This design was run with a modified .lib file in place of the original IHP SG13G2 PDK's. Gate delays, capacitances and power were changed (see the excerpt below), so these are not the results of the original IHP SG13G2. The PDK's .lef, .gds and wire RC files are unchanged.

### src/rtl/fifo_wr_arbiter.sv
// Round-robin write arbiter: four 32-bit requesters share one FIFO write port.
// A selected lane owns the port for up to MAX_BURST accepted words.
module fifo_wr_arbiter #(
  parameter int MAX_BURST = 4
) (
  input  logic         clk,
  input  logic         reset,
  input  logic         en,
  input  logic [3:0]   req,
  input  logic [127:0] req_data,
  input  logic         FULL,
  output logic [3:0]   gnt,
  output logic         fifo_en,
  output logic         fifo_wr,
  output logic [31:0]  fifo_data,
  output logic         busy,
  output logic [1:0]   owner,
  output logic         dbg_state
);

  // Handshake: a lane presents req[i] with its word held stable; the word is
  // consumed at the rising edge where gnt[i]=1 (valid & ready in one cycle).

  typedef enum logic {
    IDLE  = 1'b0,
    BURST = 1'b1
  } state_t;

  localparam int CNT_W = 5;
  localparam logic [CNT_W-1:0] CNT_LAST = CNT_W'(MAX_BURST - 1);

  state_t           state_q, state_d;
  logic [1:0]       last_q, last_d;
  logic [1:0]       owner_q, owner_d;
  logic [CNT_W-1:0] cnt_q, cnt_d;
  logic [1:0]       pick;
  logic             accept;

  // Search order last+1, last+2, last+3, last; the lowest offset wins.
  function automatic logic [1:0] rr_pick(input logic [3:0] r, input logic [1:0] l);
    logic [1:0] c;
    logic [1:0] p;
    p = l;
    for (int k = 4; k >= 1; k--) begin
      c = l + 2'(k);
      if (r[c]) p = c;
    end
    return p;
  endfunction

  always_comb begin
    pick = rr_pick(req, last_q);
  end

  always_comb begin
    accept    = (state_q == BURST) && en && !FULL && req[owner_q];
    gnt       = accept ? (4'b0001 << owner_q) : 4'b0000;
    fifo_wr   = accept;
    fifo_data = accept ? req_data[{owner_q, 5'b00000} +: 32] : 32'h0;
    fifo_en   = en;
    busy      = (state_q == BURST);
    owner     = owner_q;
    dbg_state = state_q;
  end

  always_comb begin
    state_d = state_q;
    last_d  = last_q;
    owner_d = owner_q;
    cnt_d   = cnt_q;
    if (en) begin
      case (state_q)
        IDLE: begin
          if (req != 4'b0000) begin
            owner_d = pick;
            cnt_d   = '0;
            state_d = BURST;
          end
        end
        BURST: begin
          // FULL stalls the burst even if the owner has withdrawn its request.
          if (!FULL) begin
            if (req[owner_q]) begin
              if (cnt_q == CNT_LAST) begin
                state_d = IDLE;
                last_d  = owner_q;
                owner_d = 2'd0;
                cnt_d   = '0;
              end else begin
                cnt_d = cnt_q + 1'b1;
              end
            end else begin
              state_d = IDLE;
              last_d  = owner_q;
              owner_d = 2'd0;
              cnt_d   = '0;
            end
          end
        end
        default: state_d = IDLE;
      endcase
    end
  end

  // last resets to 3 so the first search after reset starts at lane 0.
  always_ff @(posedge clk or negedge reset) begin
    if (!reset) begin
      state_q <= IDLE;
      last_q  <= 2'd3;
      owner_q <= 2'd0;
      cnt_q   <= '0;
    end else begin
      state_q <= state_d;
      last_q  <= last_d;
      owner_q <= owner_d;
      cnt_q   <= cnt_d;
    end
  end

endmodule

### config.mk
export PLATFORM = ihp-sg13g2
export DESIGN_NAME = fifo_wr_arbiter
export DESIGN_NICKNAME = d
export VERILOG_FILES = /design/src/rtl/fifo_wr_arbiter.sv
export SDC_FILE = /design/constraint.sdc
export NUM_CORES = 1
export LEC_CHECK = 0
export BUFFER_PORTS_ARGS = -buffer_cell sg13g2_buf_2
export CORE_AREA = 20 20 110 113
export CTS_CLUSTER_DIAMETER = 120
export DETAILED_ROUTE_END_ITERATION = 16
export DIE_AREA = 0 0 130 133
export HOLD_SLACK_MARGIN = 0.06
export LIB_FILES = /design/modified/sg13g2_stdcell_typ_1p20V_25C.lib
export PLACE_DENSITY = 0.77
export SYNTH_ARGS = -nofsm -noshare
export SYNTH_HDL_FRONTEND = slang
export SYNTH_SLANG_ARGS = --single-unit
### constraint.sdc
create_clock -name clk -period 1.1 [get_ports clk]
set_input_delay 0.22 -clock clk [delete_from_list [all_inputs] [get_ports clk]]
set_output_delay 0.22 -clock clk [all_outputs]
set_load 0.05 [all_outputs]
### ihp-sg13g2_excerpts/config.mk
# Some lines of ihp-sg13g2/config.mk
# The design's config.mk overrides what is set with ?=.
export DONT_USE_CELLS += \
sg13g2_lgcp_1 \
sg13g2_sighold \
sg13g2_slgcp_1 \
sg13g2_dfrbp_2
export IO_PLACER_V ?= Metal2
export IO_PLACER_H ?= Metal3
export MIN_ROUTING_LAYER    ?= Metal2
export MAX_ROUTING_LAYER    ?= Metal5
### ihp-sg13g2_excerpts/tech.lef
# Some lines of ihp-sg13g2/lef/sg13g2_tech.lef
LAYER Metal1
  TYPE ROUTING ;
  DIRECTION HORIZONTAL ;
  PITCH 0.42 ;
  WIDTH 0.16 ;
END Metal1
LAYER Metal2
  TYPE ROUTING ;
  DIRECTION VERTICAL ;
  PITCH 0.48 ;
  WIDTH 0.20 ;
END Metal2
LAYER Metal3
  TYPE ROUTING ;
  DIRECTION HORIZONTAL ;
  PITCH 0.42 ;
  WIDTH 0.20 ;
END Metal3
LAYER Metal4
  TYPE ROUTING ;
  DIRECTION VERTICAL ;
  PITCH 0.48 ;
  WIDTH 0.20 ;
END Metal4
LAYER Metal5
  TYPE ROUTING ;
  DIRECTION HORIZONTAL ;
  PITCH 0.42 ;
  WIDTH 0.20 ;
END Metal5
# Some lines of ihp-sg13g2/lef/sg13g2_stdcell.lef
SITE CoreSite
  CLASS CORE ;
  SIZE 0.48 BY 3.78 ;
END CoreSite
### ihp-sg13g2_excerpts/setRC.tcl
# Some lines of ihp-sg13g2/setRC.tcl
# kohm/um and pF/um, for estimates until the routed wires are extracted.
set_layer_rc -layer Metal2 -resistance 2.53519E-03 -capacitance 1.69121E-04
set_layer_rc -layer Metal3 -resistance 1.54329E-03 -capacitance 1.82832E-04
set_layer_rc -layer Metal4 -resistance 6.31424E-04 -capacitance 1.66454E-04
set_layer_rc -layer Metal5 -resistance 6.84051E-04 -capacitance 8.57431E-05
set_wire_rc -signal -resistance 2.07259E-03 -capacitance 1.73072E-04
set_wire_rc -clock -resistance 2.48603E-03 -capacitance 1.44812E-04
### ihp-sg13g2_excerpts/modified/cells.lib
/* modified .lib (not the original values) */
/* Excerpt of the modified library that the flow read. It holds, for a selection of cell families,
   the type with the most instances after synthesis (run 1). It also covers part of the worst setup
   path after layout (run 1). Some of that path's arcs have their delay table, with only the index
   points near the path's slews and loads. Where several tables fit an arc's edges, the slowest sets
   its delay; tables that set no delay on this path are left out. Further tables are examples, with
   their first few index points only. Everything else is left out. */
/* /design/modified/sg13g2_stdcell_typ_1p20V_25C.lib (modified) */
library (sg13g2_stdcell_typ_1p20V_25C) {
  delay_model : table_lookup;
  capacitive_load_unit (1,pf);
  leakage_power_unit : "1pW";
  time_unit : "1ns";
  voltage_unit : "1V";
  nom_voltage : 1.2;
  power_lut_template (POWER_7x7ds1) {
    variable_1 : input_transition_time;
    variable_2 : total_output_net_capacitance;
  }
  lu_table_template (TIMING_DELAY_7x7ds1) {
    variable_1 : input_net_transition;
    variable_2 : total_output_net_capacitance;
  }
  power_lut_template (passive_POWER_7x1ds1) {
    variable_1 : input_transition_time;
  }
  cell (sg13g2_a221oi_1) {
    area : 14.5152;
    cell_leakage_power : 97.8707;
    pin (Y) {
      direction : "output";
      function : "!((A1*A2)+(B1*B2)+C1)";
      timing () {
        related_pin : "A1";
        timing_sense : negative_unate;
        timing_type : combinational;
        cell_rise (TIMING_DELAY_7x7ds1) {
          index_1 ("0.0186, 0.0966");
          index_2 ("0.001, 0.0234");
          values ( \
            "0.102518, 0.295056", \
            "0.129732, 0.324288" \
          );
        }
      }
    }
    pin (A1) {
      direction : "input";
      capacitance : 0.0033522;
    }
    pin (A2) {
      direction : "input";
      capacitance : 0.00339279;
    }
    pin (B1) {
      direction : "input";
      capacitance : 0.00330472;
    }
    pin (B2) {
      direction : "input";
      capacitance : 0.00341327;
    }
    pin (C1) {
      direction : "input";
      capacitance : 0.00322717;
    }
  }
  cell (sg13g2_and2_1) {
    area : 9.072;
    cell_leakage_power : 116.969;
    pin (X) {
      direction : "output";
      function : "(A*B)";
      internal_power () {
        related_pin : "B";
        rise_power (POWER_7x7ds1) {
          index_1 ("0.0186, 0.0966, 0.174");
          index_2 ("0.001, 0.0234");
          values ( \
            "0.00651595, 0.00685155", \
            "0.00631038, 0.0066108", \
            "0.00627293, 0.00652335" \
          );
        }
      }
    }
    pin (A) {
      direction : "input";
      capacitance : 0.00216118;
    }
    pin (B) {
      direction : "input";
      capacitance : 0.0021557;
    }
  }
  cell (sg13g2_and2_2) {
    area : 10.8864;
    pin (X) {
      direction : "output";
      function : "(A*B)";
      timing () {
        related_pin : "A";
        timing_sense : positive_unate;
        timing_type : combinational;
        cell_rise (TIMING_DELAY_7x7ds1) {
          index_1 ("0.0186, 0.0966, 0.174");
          index_2 ("0.001, 0.0468");
          values ( \
            "0.093572, 0.182294", \
            "0.135024, 0.224705", \
            "0.164692, 0.256544" \
          );
        }
      }
    }
    pin (A) {
      direction : "input";
      capacitance : 0.00215784;
    }
    pin (B) {
      direction : "input";
      capacitance : 0.00217024;
    }
  }
  cell (sg13g2_buf_1) {
    area : 7.2576;
    cell_leakage_power : 67.2934;
    pin (X) {
      direction : "output";
      function : "A";
    }
    pin (A) {
      direction : "input";
      capacitance : 0.00255763;
    }
  }
  cell (sg13g2_buf_8) {
    area : 23.5872;
    pin (X) {
      direction : "output";
      function : "A";
      timing () {
        related_pin : "A";
        timing_sense : positive_unate;
        timing_type : combinational;
        cell_rise (TIMING_DELAY_7x7ds1) {
          index_1 ("0.0186, 0.0966, 0.174");
          index_2 ("0.001, 0.1872, 0.312");
          values ( \
            "0.0497247, 0.114553, 0.153594", \
            "0.0833739, 0.149249, 0.188158", \
            "0.105266, 0.172888, 0.211713" \
          );
        }
      }
    }
    pin (A) {
      direction : "input";
      capacitance : 0.00967933;
    }
  }
  cell (sg13g2_dfrbpq_1) {
    area : 48.9888;
    cell_leakage_power : 306.31;
    pin (Q) {
      direction : "output";
      function : "IQ";
    }
    pin (CLK) {
      direction : "input";
      capacitance : 0.00229883;
      internal_power () {
        rise_power (passive_POWER_7x1ds1) {
          index_1 ("0.0186, 0.0966, 0.174");
          values ( \
            "0.00740136, 0.00714254, 0.00716022" \
          );
        }
      }
    }
    pin (D) {
      direction : "input";
      capacitance : 0.00117828;
    }
    pin (RESET_B) {
      direction : "input";
      capacitance : 0.00422193;
    }
    ff (IQ,IQN) {
      clear : "RESET_B'";
      clocked_on : "CLK";
      next_state : "D";
    }
  }
  cell (sg13g2_dfrbpq_2) {
    area : 50.8032;
    pin (Q) {
      direction : "output";
      function : "IQ";
      timing () {
        related_pin : "CLK";
        timing_sense : non_unate;
        timing_type : rising_edge;
        cell_fall (TIMING_DELAY_7x7ds1) {
          index_1 ("0.0186, 0.0966");
          index_2 ("0.001, 0.0468");
          values ( \
            "0.208495, 0.286461", \
            "0.255466, 0.333343" \
          );
        }
      }
    }
    pin (CLK) {
      direction : "input";
      capacitance : 0.00230662;
    }
    pin (D) {
      direction : "input";
      capacitance : 0.00118132;
    }
    pin (RESET_B) {
      direction : "input";
      capacitance : 0.0042585;
    }
    ff (IQ,IQN) {
      clear : "RESET_B'";
      clocked_on : "CLK";
      next_state : "D";
    }
  }
  cell (sg13g2_inv_1) {
    area : 5.4432;
    cell_leakage_power : 38.432;
    pin (Y) {
      direction : "output";
      function : "!(A)";
      timing () {
        related_pin : "A";
        timing_sense : negative_unate;
        timing_type : combinational;
        cell_rise (TIMING_DELAY_7x7ds1) {
          index_1 ("0.0186, 0.0966");
          index_2 ("0.001, 0.0234");
          values ( \
            "0.0166574, 0.0687665", \
            "0.0322651, 0.103177" \
          );
        }
      }
    }
    pin (A) {
      direction : "input";
      capacitance : 0.00309685;
    }
  }
  cell (sg13g2_mux4_1) {
    area : 38.1024;
    cell_leakage_power : 241.787;
    pin (X) {
      direction : "output";
      function : "(A0*(!S0*!S1))+(A1*(S0*!S1))+(A2*(!S0*S1))+(A3*(S0*S1))";
      timing () {
        related_pin : "S0";
        timing_sense : negative_unate;
        timing_type : combinational;
        when : "(A2 * !A3 * S1)";
        cell_rise (TIMING_DELAY_7x7ds1) {
          index_1 ("0.0186, 0.0966");
          index_2 ("0.001, 0.0234");
          values ( \
            "0.142381, 0.207686", \
            "0.172595, 0.238163" \
          );
        }
      }
      internal_power () {
        related_pin : "S1";
        rise_power (POWER_7x7ds1) {
          index_1 ("0.0186, 0.0966, 0.174");
          index_2 ("0.001, 0.0234, 0.039");
          values ( \
            "0.00676719, 0.00703946, 0.00708105", \
            "0.00703418, 0.00736397, 0.00738562", \
            "0.00728166, 0.00753109, 0.00759661" \
          );
        }
      }
    }
    pin (A0) {
      direction : "input";
      capacitance : 0.0028937;
    }
    pin (A1) {
      direction : "input";
      capacitance : 0.00287013;
    }
    pin (A2) {
      direction : "input";
      capacitance : 0.00289229;
    }
    pin (A3) {
      direction : "input";
      capacitance : 0.00295652;
    }
    pin (S0) {
      direction : "input";
      capacitance : 0.00857873;
    }
    pin (S1) {
      direction : "input";
      capacitance : 0.00521877;
    }
  }
  cell (sg13g2_nand2_1) {
    area : 7.2576;
    cell_leakage_power : 58.4968;
    pin (Y) {
      direction : "output";
      function : "!(A*B)";
      timing () {
        related_pin : "A";
        timing_sense : negative_unate;
        timing_type : combinational;
        cell_rise (TIMING_DELAY_7x7ds1) {
          index_1 ("0.0186, 0.0966");
          index_2 ("0.001, 0.0234, 0.039");
          values ( \
            "0.0283975, 0.108575, 0.16262", \
            "0.054632, 0.161891, 0.217864" \
          );
        }
      }
    }
    pin (A) {
      direction : "input";
      capacitance : 0.00317452;
    }
    pin (B) {
      direction : "input";
      capacitance : 0.00327593;
    }
  }
  cell (sg13g2_nor2_1) {
    area : 7.2576;
    cell_leakage_power : 36.4863;
    pin (Y) {
      direction : "output";
      function : "!(A+B)";
    }
    pin (A) {
      direction : "input";
      capacitance : 0.00328393;
    }
    pin (B) {
      direction : "input";
      capacitance : 0.00315258;
    }
  }
  cell (sg13g2_nor2b_2) {
    area : 12.7008;
    pin (Y) {
      direction : "output";
      function : "!(A+!B_N)";
      timing () {
        related_pin : "B_N";
        timing_sense : positive_unate;
        timing_type : combinational;
        cell_rise (TIMING_DELAY_7x7ds1) {
          index_1 ("0.0186, 0.0966");
          index_2 ("0.001, 0.0468");
          values ( \
            "0.0738439, 0.201143", \
            "0.109589, 0.236999" \
          );
        }
      }
    }
    pin (A) {
      direction : "input";
      capacitance : 0.00612538;
    }
    pin (B_N) {
      direction : "input";
      capacitance : 0.00289491;
    }
  }
  cell (sg13g2_o21ai_1) {
    area : 9.072;
    cell_leakage_power : 59.5208;
    pin (Y) {
      direction : "output";
      function : "!((A1+A2)*B1)";
      timing () {
        related_pin : "A1";
        timing_sense : negative_unate;
        timing_type : combinational;
        cell_rise (TIMING_DELAY_7x7ds1) {
          index_1 ("0.0186, 0.0966, 0.174");
          index_2 ("0.001, 0.0234");
          values ( \
            "0.051468, 0.172193", \
            "0.0734182, 0.197145", \
            "0.0876907, 0.218499" \
          );
        }
      }
    }
    pin (A1) {
      direction : "input";
      capacitance : 0.00323669;
    }
    pin (A2) {
      direction : "input";
      capacitance : 0.00320698;
    }
    pin (B1) {
      direction : "input";
      capacitance : 0.00308124;
    }
  }
  cell (sg13g2_or4_1) {
    area : 14.5152;
    cell_leakage_power : 105.493;
    pin (X) {
      direction : "output";
      function : "(A+B+C+D)";
      timing () {
        related_pin : "A";
        timing_sense : positive_unate;
        timing_type : combinational;
        cell_rise (TIMING_DELAY_7x7ds1) {
          index_1 ("0.0186, 0.0966, 0.174");
          index_2 ("0.001, 0.0234, 0.039");
          values ( \
            "0.0668745, 0.135819, 0.179562", \
            "0.109524, 0.178317, 0.222075", \
            "0.138995, 0.209011, 0.252609" \
          );
        }
      }
    }
    pin (A) {
      direction : "input";
      capacitance : 0.00274312;
    }
    pin (B) {
      direction : "input";
      capacitance : 0.00264698;
    }
    pin (C) {
      direction : "input";
      capacitance : 0.00261225;
    }
    pin (D) {
      direction : "input";
      capacitance : 0.00252523;
    }
  }
  cell (sg13g2_xnor2_1) {
    area : 14.5152;
    cell_leakage_power : 126.599;
    pin (Y) {
      direction : "output";
      function : "!(A^B)";
      timing () {
        related_pin : "A";
        timing_sense : non_unate;
        timing_type : combinational;
        cell_rise (TIMING_DELAY_7x7ds1) {
          index_1 ("0.0186, 0.0966, 0.174");
          index_2 ("0.001, 0.0234");
          values ( \
            "0.0467806, 0.160317", \
            "0.0704665, 0.187981", \
            "0.0851806, 0.211876" \
          );
        }
      }
    }
    pin (A) {
      direction : "input";
      capacitance : 0.00505961;
    }
    pin (B) {
      direction : "input";
      capacitance : 0.00457948;
    }
  }
}
# results with the modified .lib
# == Use of the excerpt's cells after synthesis (run 1) ==
# synth_cell_usage
cell,n,area_um2
and2_1,35,317.5
mux4_1,33,1257.4
dfrbpq_1,10,489.9
inv_1,9,49.0
buf_1,6,43.5
nor2_1,6,43.5
nand2_1,5,36.3
o21ai_1,4,36.3
a221oi_1,3,43.5
buf_8,2,47.2
or4_1,2,29.0
xnor2_1,1,14.5
nor2b_2,1,12.7
other types (14),32,370.0
total,149,2790.4

# == Slew, load and delay along the final worst setup path (run 1) ==
# Loads are pin plus wire capacitance. Wire resistance can move a delay away from a plain table lookup.
# layout_launch
kind,reg2out
launch_clock_arrival_ns,0.1449
# layout_arcs
cell,pins,edge_in_out,input_wire_delay_ns,input_transition_ns,fanout,load_pF,arc_delay_ns
dfrbpq_2,CLK to Q,rise to fall,0.0000,0.0320,2,0.0128,0.2367
mux4_1,S0 to X,fall to rise,0.0001,0.0412,2,0.0070,0.1686
nor2b_2,B_N to Y,rise to rise,0.0000,0.0395,3,0.0251,0.1503
buf_8,A to X,rise to rise,0.0002,0.1110,4,0.0419,0.1017
buf_8,A to X,rise to rise,0.0008,0.0327,7,0.0307,0.0660
and2_2,A to X,rise to rise,0.0004,0.0253,1,0.0142,0.1226
buf_8,A to X,rise to rise,0.0002,0.0520,1,0.0530,0.0820
# layout_capture
arrival_ns,1.0753
required_ns,0.8800
path_slack_ns,-0.1953

# results with the modified .lib
==> results.sh, run 1 <==
export IMPL_yosys_top_cells_count="35 x and2_1, 33 x mux4_1, 10 x dfrbpq_1"
export IMPL_cpMostUsedCell="buf_8"
export IMPL_hold_violations=0
export IMPL_cts_buffers=3
export IMPL_grt_max_degree=9
export IMPL_clock_root_buffer="buf_4"
export IMPL_multi_input_area_um2=2200
export IMPL_fin_skew_ps=5.66
export IMPL_path_class="reg2out"
export IMPL_cp_max_fo=7
export IMPL_postSynthAreaPerCell_um2=18.7
export IMPL_portBuffers=177
export IMPL_dr_pass1_iters=4
export IMPL_start_util_pct=35.8
export IMPL_rows=23
export IMPL_endpoint_kind="primary output"
export IMPL_holdBufCountCts=0
export IMPL_post_route_period_util_pct=118
export IMPL_pin_count=178
export IMPL_violations="setup timing"
export IMPL_ys_flop_type="dfrbpq_1"
export IMPL_tightest_slew_ps=189
export IMPL_clk_path_buf_depth=2
export IMPL_cts_tree="built"
export IMPL_cts_num_sinks=10
export IMPL_gp_congestion=0.636
export IMPL_status="finished with violations"
export IMPL_cp_cell_sequence="mux4_1, nor2b_2, buf_8, buf_8, and2_2, buf_8"
export IMPL_drv_fanout=0
export IMPL_grt_pass1_wl_um=17800
export IMPL_synthMostInstantiatedCell="and2_1"
export IMPL_reg2reg_slack_ps=-40
export IMPL_maxSlewHeadroom_pct=92.5
export IMPL_fillers=335
export IMPL_yosysWarningCount=1
export IMPL_vias_per_cell=5.66
export IMPL_antenna_left=0
export IMPL_diodes=0
export IMPL_maxSlewViolCount=0
export IMPL_slowest_stage="dfrbpq_2"
export IMPL_synth_top_area_share_pct=45.1
export IMPL_die_area_um2=17300
export IMPL_required_ps=880
export IMPL_arrival_ps=1080
export IMPL_fin_crit_ps=1300
export IMPL_layout_setup_ws_ps=-195
export IMPL_slowest_delay_ps=240
export IMPL_die_x_um=130
export IMPL_instances_no_fill=375
export IMPL_synth_area_leaders="mux4_1 45%, dfrbpq_1 18%, and2_1 11%"
export IMPL_clk_latency_ps=150
export IMPL_drc=0
export IMPL_synth_cell_type_count=27
export IMPL_area_delta_synth_final_pct=102
export IMPL_maxCapViolCount=0
export IMPL_fmax_ghz=0.772
export IMPL_yosys_area_top_type="mux4_1"
export IMPL_start_kind="flop"
export IMPL_drive_gt1_share_pct=67.2
export IMPL_finalNetCount=512
export IMPL_powerDensity_nw_per_um2=662
export IMPL_dieHeight_um=133
export IMPL_regArea_um2=495
export IMPL_core_um2=7800
export IMPL_syn_inst=149
export IMPL_p_leak_nw=157
export IMPL_netlist_area_um2=2790
export IMPL_worst_path_buf_inv=3
export IMPL_yosysSeqAreaShare_pct=17.6
export IMPL_rsz0062_at_grt="yes"
export IMPL_ir_drop_mv=9.82
export IMPL_total_power_w=0.00373
export IMPL_track_usage_pct=9.50
export IMPL_setup_viol=38
export IMPL_antenna_found_initial=0
export IMPL_ys_seq_elements=10
export IMPL_place_inst=364
export IMPL_drt_iter0_drc=146
export IMPL_htreeDepth=1
export IMPL_critPathTopFamily="simple AND/OR/NAND/NOR gates"
export IMPL_vias=2121
export IMPL_hold_class="in2async"
export IMPL_wl_per_cell_um=33.3
export IMPL_cts_reportedPaths_clkPinSlew_ps=40
export IMPL_totalWireLength_um=12500
export IMPL_overflow=0
export IMPL_syn_nets=285
export IMPL_n_tap_cell=0
export IMPL_grt_pass1_vias=2181
export IMPL_place_hpwl_um=10600
timing repair:
| action | CTS | global route |
|---|---|---|
| setup buffers | 2 | 6 |
| setup endpoints to repair | 39 | 40 |
| pin swaps | 5 | 5 |
| resized for setup | 80 | 14 |
through the flow:
| stage | setup TNS (ps) | util, % | instance area (µm²) | setup WS [ps] | hold slack, ps |
|---|---|---|---|---|---|
| 6_report | -6190 | 72.2 | 5640 | -195 | 297 |
| 5_1_grt | -8140 | 72.2 | 5640 | -246 | 298 |
| 4_1_cts | -7000 | 70.8 | 5520 | -220 | 292 |
| 3_5_place_dp | -3380 | 62.9 | 4910 | -127 | 368 |
| 3_3_place_gp | -2910 | 62.9 | 4910 | -114 | 362 |
| 2_1_floorplan | -11130 | - | 2960 | -328 | 341 |
flip-flops by register name, indices dropped and copies added, names as in the netlist:
register / cells
owner: 2
cnt_q: 5
last_q: 2
busy: 1
cells in the final DEF (no fill, tap or decap):
cell type / n
buf_1: 31
and2_1: 2
nand2_1: 4
o21ai_1: 4
mux4_1: 33
buf_8: 46
inv_1: 9
nand2_2: 1
nor2b_2: 2
a22oi_1: 3
and4_2: 1
or4_1: 2
buf_4: 12
nand3b_1: 1
nor4_2: 3
buf_2: 150
nand4_1: 4
xnor2_1: 1
or2_1: 1
mux2_1: 4
dfrbpq_2: 3
nor2b_1: 1
nor2_1: 6
a21oi_1: 3
dfrbpq_1: 7
a221oi_1: 3
nand3_1: 1
buf_16: 1
or3_1: 2
and2_2: 33
a21o_1: 1
power breakdown:
| part | total, W | internal [W] | switching, W |
|---|---|---|---|
| clock | 0.000200 | 0.000120 | 0.0000798 |
| sequential | 0.000524 | 0.000454 | 0.0000695 |
| combinational | 0.00301 | 0.00177 | 0.00123 |
worst register-to-register path, delay by kind of cell, from the launching register on:
family / cells / stage delay [ps]
DFF: 1 / 240
buffers and inverters: 3 / 230
AOI/OAI and AO/OA: 1 / 90
and+or+nand+nor: 2 / 260
muxes: 1 / 170
per-layer routing:
metal | wire, µm | part of all wire (%) | global-route usage [%] | vias up
Metal1 | - | - | - | 1078
Metal2 | 6890 | 55 | 25.4 | 976
Metal3 | 5320 | 43 | 14.2 | 67
Metal4 | 268 | 2.1 | 0 | 0
Metal5 | 0 | 0 | 0 | -
final timing paths:
check	to	cells after the start	start
setup / recovery	fifo_data[4]	6	owner[0]
setup reg to reg	cnt_q[3]	7	owner[0]
hold / removal	last_q[1]	1	reset
min in group clk	busy	4	en
max in group asynchronous	cnt_q[1]	2	reset
hold reg to reg	cnt_q[3]	2	cnt_q[3]
layout make-up:
cell class                 count  area share [%]
clock buffer                   4           0.901
timing repair buffer         236            50.4
sequential                    10            8.79
inverter                       9           0.869
multi-input combinational    116            39.1
kinds of logic (layout without fill, tap and decap cells):
| family | after synthesis | count (layout) | share of synthesized area (%) |
|---|---|---|---|
| AO/OA/AOI/OAI | 14 | 14 | 5.46 |
| multiplexers | 37 | 37 | 47.7 |
| flip-flops | 10 | 10 | 17.6 |
| AND/OR/NAND/NOR | 64 | 64 | 21.7 |
| buffers and inverters | 23 | 249 | 7.15 |
| XOR/XNOR | 1 | 1 | 0.520 |
No activity file was read; power rests on OpenSTA's default activity.
==> run 2, diff against run 1 <==
Settings changed: CORE_AREA 20 20 110 113 to 20 20 103 106, DIE_AREA 0 0 130 133 to 0 0 123 126, PLACE_DENSITY 0.77 to 0.86.
Clock period 1.1 ns to 1.64 ns, I/O delays scaled along.
# results with the modified .lib
==> results.sh, run 2 (synthesis results as in run 1) <==
export IMPL_wl_metal2_um=6140
export IMPL_combPwrFrac_pct=75.5
export IMPL_place_hpwl_um=10300
export IMPL_clk_path_buf_depth=2
export IMPL_drv_fanout=0
export IMPL_fillers=353
export IMPL_post_route_cell_area_um2=4520
export IMPL_vias=1978
export IMPL_cpMostUsedCell="buf_1"
export IMPL_hold_violations=0
export IMPL_cts_buffers=3
export IMPL_die_x_um=123
export IMPL_overflow=0
export IMPL_p_leak_nw=145
export IMPL_powerDensity_nw_per_um2=449
export IMPL_maxSlewViolCount=0
export IMPL_top_register="cnt_q"
export IMPL_placed_area_um2=4440
export IMPL_post_route_period_util_pct=94.2
export IMPL_dieHeight_um=126
export IMPL_antenna_found_initial=0
export IMPL_maxSlewHeadroom_pct=90.6
export IMPL_multi_input_area_um2=2100
export IMPL_fmax_ghz=0.648
export IMPL_wl_metal3_um=4810
export IMPL_vias_per_cell=5.80
export IMPL_worst_path_buf_inv=3
export IMPL_pin_count=178
export IMPL_tightest_slew_ps=235
export IMPL_layout_commonest_cell="buf_2"
export IMPL_n_tap_cell=0
export IMPL_drt_iter0_drc=162
export IMPL_gp_congestion=0.646
export IMPL_die_area_um2=15500
export IMPL_path_class="reg2out"
export IMPL_cp_cell_sequence="buf_1, buf_1, mux4_1, and2_1, buf_2"
export IMPL_slowest_stage="dfrbpq_2"
export IMPL_cts_tree="built"
export IMPL_rr_worst_depth=7
export IMPL_slowest_delay_ps=260
export IMPL_grt_max_degree=9
export IMPL_clk_latency_ps=150
export IMPL_ir_drop_mv=3.23
export IMPL_rows=22
export IMPL_grt_pass1_vias=2116
export IMPL_p_int_w=0.00120
export IMPL_power_switching_w=0.000828
export IMPL_endpoint_kind="primary output"
export IMPL_portBuffers=177
export IMPL_dr_pass1_iters=4
export IMPL_finalNetCount=478
export IMPL_cp_max_fo=8
export IMPL_clkPwrFrac_pct=6.3
export IMPL_min_path_cells=2
export IMPL_wl_per_cell_um=33.3
export IMPL_mostFrequentLayoutCells="184 x buf_2, 34 x and2_1, 33 x mux4_1, 17 x buf_1, 9 x inv_1"
export IMPL_critPathTopFamily="buffers and inverters"
export IMPL_holdWs_ps=392
export IMPL_wl_metal4_um=404
export IMPL_antenna_left=0
export IMPL_start_util_pct=40.6
export IMPL_cp_num_cells=5
export IMPL_status="complete, no violations"
export IMPL_clock_root_buffer="buf_4"
export IMPL_hold_class="reg2reg"
export IMPL_htreeDepth=1
export IMPL_largest_reg_flops=5
export IMPL_drive_gt1_share_pct=56.6
export IMPL_rsz0062_at_grt="no"
export IMPL_core_um2=6870
export IMPL_grt_pass1_wl_um=16100
export IMPL_fin_skew_ps=0.712
export IMPL_totalWireLength_um=11400
export IMPL_switching_share_pct=40.8
export IMPL_arrival_ps=1220
export IMPL_regArea_um2=494
export IMPL_start_kind="flop"
export IMPL_pwr_share_seq_pct=18.3
export IMPL_track_usage_pct=9.57
export IMPL_fin_crit_ps=1540
export IMPL_setup_tns_ps=0
export IMPL_setup_viol=0
export IMPL_drc=0
export IMPL_cts_reportedPaths_clkPinSlew_ps=30
export IMPL_area_delta_synth_final_pct=62.0
export IMPL_maxCapViolCount=0
export IMPL_diodes=0
export IMPL_cts_num_sinks=10
export IMPL_required_ps=1310
run 2: cell types whose count changed in the layout (fill, tap and decap cells not counted), sizes merged:
| cell | delta |
|---|---|
| buf | -34 |
run 2: cell type report:
cell class / count / area share (%)
multi-input combinational: 116 / 46.5
timing repair buffer: 202 / 40.3
sequential: 10 / 10.9
clock buffer: 4 / 1.12
inverter: 9 / 1.08
run 2: final timing paths:
kind                               start       endpoint  slack (ps)
worst min-delay path            cnt_q[3]       cnt_q[3]         390
worst min register to register  cnt_q[3]       cnt_q[3]         390
min in group asynchronous          reset       cnt_q[1]         400
worst max-delay path            owner[0]  fifo_data[30]         100
max in group asynchronous          reset       owner[1]        1050
worst max register to register  owner[0]       cnt_q[3]         300
run 2: routing by layer:
| layer | vias to the layer above | share of wire (%) | GRT usage [%] |
|---|---|---|---|
| Metal1 | 1005 | - | - |
| Metal2 | 909 | 54 | 25.0 |
| Metal3 | 64 | 42 | 14.4 |
| Metal4 | 0 | 3.6 | 0.434 |
| Metal5 | - | 0 | 0 |
run 2: metrics by stage:
| stage | power (W) | instances | util, % | setup WS [ps] |
|---|---|---|---|---|
| after floorplan | 0.00152 | 149 | - | -176 |
| final | 0.00203 | 341 | 65.8 | 95.8 |
| after CTS | 0.00203 | 341 | 65.8 | 32.5 |
| after detailed placement | 0.00189 | 334 | 64.7 | -15.1 |
| after global routing | 0.00213 | 341 | 65.8 | 14.7 |
| after global placement | 0.00185 | 332 | 64.5 | 158 |
run 2: power by group through the flow:
stage / Sequential [W] / Combinational (W) / Clock, W
5_1_grt: 0.000385 / 0.00160 / 0.000144
2_1_floorplan: 0.000400 / 0.00112 / 0
3_3_place_gp: 0.000369 / 0.00149 / 0
4_1_cts: 0.000369 / 0.00153 / 0.000132
6_report: 0.000371 / 0.00153 / 0.000128
3_5_place_dp: 0.000371 / 0.00151 / 0
run 2: worst min-delay path, cell delays in order (launching register included):
cell and delay, ps:
dfrbpq_1 240, inv_1 50, a22oi_1 60
run 2: repair_timing:
action | CTS | global route
hold buffers | 0 | 0
setup buffers | 3 | 0
endpoints found under the setup margin | 15 | 21
resized for setup | 0 | 3
==> run 3, diff against run 2 <==
Settings changed: RECOVER_POWER set to 25.
# results with the modified .lib
==> results.sh, run 3 (synthesis results as in run 1) <==
export IMPL_status="complete, no violations"
export IMPL_place_inst=334
export IMPL_layout_commonest_cell="buf_2"
export IMPL_maxSlewHeadroom_pct=90.6
export IMPL_powerDensity_nw_per_um2=449
export IMPL_clock_root_buffer="buf_4"
export IMPL_totalWireLength_um=11400
export IMPL_vias_per_cell=5.80
export IMPL_dr_pass1_iters=4
export IMPL_drv_fanout=0
export IMPL_cts_reportedPaths_clkPinSlew_ps=30
export IMPL_arrival_ps=1220
export IMPL_dieHeight_um=126
export IMPL_area_delta_synth_final_pct=61.7
export IMPL_gp_congestion=0.646
export IMPL_ir_drop_mv=3.23
export IMPL_die_area_um2=15500
export IMPL_setup_viol=0
export IMPL_p_leak_nw=145
export IMPL_largest_reg_flops=5
export IMPL_post_route_cell_area_um2=4510
export IMPL_setup_tns_ps=0
export IMPL_wl_per_cell_um=33.3
export IMPL_antenna_left=0
export IMPL_overflow=0
export IMPL_fin_skew_ps=0.839
export IMPL_regArea_um2=494
export IMPL_drc=0
export IMPL_grt_pass1_wl_um=16100
export IMPL_cts_tree="built"
export IMPL_hold_violations=0
export IMPL_cts_buffers=3
export IMPL_endpoint_kind="primary output"
export IMPL_hold_class="reg2reg"
export IMPL_drt_iter0_drc=159
export IMPL_placed_area_um2=4440
export IMPL_drive_gt1_share_pct=55.4
export IMPL_place_hpwl_um=10300
export IMPL_maxSlewViolCount=0
export IMPL_grt_pass1_vias=2116
export IMPL_core_um2=6870
export IMPL_n_tap_cell=0
export IMPL_fillers=353
export IMPL_rows=22
export IMPL_path_class="reg2out"
export IMPL_clk_path_buf_depth=2
export IMPL_required_ps=1310
export IMPL_maxCapViolCount=0
export IMPL_holdBufCountCts=0
export IMPL_track_usage_pct=9.57
export IMPL_portBuffers=177
export IMPL_finalNetCount=478
export IMPL_mostFrequentLayoutCells="180 x buf_2, 34 x and2_1, 33 x mux4_1, 21 x buf_1, 9 x inv_1"
export IMPL_antenna_found_initial=0
export IMPL_start_kind="flop"
export IMPL_instances_no_fill=341
export IMPL_post_route_period_util_pct=94.2
export IMPL_multi_input_area_um2=2100
export IMPL_vias=1978
export IMPL_diodes=0
export IMPL_pin_count=178
export IMPL_die_x_um=123
export IMPL_grt_max_degree=9
export IMPL_fmax_ghz=0.648
export IMPL_rsz0062_at_grt="no"
export IMPL_cts_num_sinks=10
export IMPL_fin_crit_ps=1540
export IMPL_tightest_slew_ps=235
export IMPL_top_register="cnt_q"
export IMPL_clk_latency_ps=150
export IMPL_final_util_pct=65.7
export IMPL_htreeDepth=1
export IMPL_start_util_pct=40.6
export IMPL_cp_max_fo=8
==> run 3: cell types whose count changed in the layout (fill, tap and decap cells not counted) <==
cell	before	now
buf_1	17	21
buf_2	184	180
==> run 3: worst max-delay path, cell delays in order, from the launching register on <==
cell and delay, ps:
dfrbpq_2 260, buf_1 200, buf_1 240, mux4_1 150
and2_1 100, buf_2 120
==> run 3: area by class of cell <==
cell class	instances	share of cell area, %
inverters	9	1.09
clock buffers	4	1.13
repair buffers	202	40.2
flip-flops and latches	10	10.9
multi-input cells	116	46.6
==> run 3: power by group <==
group          internal, W  switching [W]
clock network    0.0000804      0.0000474
logic             0.000814       0.000713
registers         0.000304      0.0000665
total              0.00120       0.000827
==> run 3: routing by layer <==
metal / up-vias / routed length (µm) / global-route usage (%)
Metal1: 1005 / - / -
Metal2: 911 / 6150 / 25.0
Metal3: 62 / 4810 / 14.4
Metal4: 0 / 395 / 0.434
Metal5: - / 0 / 0
==> run 3: path summary, 6_finish.rpt <==
path,startpoint,end,slack (ps),depth (start not counted)
worst max-delay path,owner[0],fifo_data[30],100,5
min in group asynchronous,reset,cnt_q[1],440,1
worst min-delay path,cnt_q[3],cnt_q[3],390,2
worst max register to register,owner[0],cnt_q[3],300,7
max in group asynchronous,reset,owner[1],1010,2
worst min register to register,cnt_q[3],cnt_q[3],390,2
==> run 3: stage by stage <==
step	hold WS (ps)	total power, W	setup slack [ps]
2_1_floorplan	341	0.00152	-176
3_3_place_gp	373	0.00185	158
3_5_place_dp	373	0.00189	-15.1
4_1_cts	385	0.00203	32.5
5_1_grt	399	0.00213	14.7
6_report	392	0.00203	95.8
==> run 3: timing repair <==
item	4_1_cts	5_1_grt
setup endpoints to repair	15	21
pin swaps	0	0
resized for setup	0	3
setup buffers	3	0
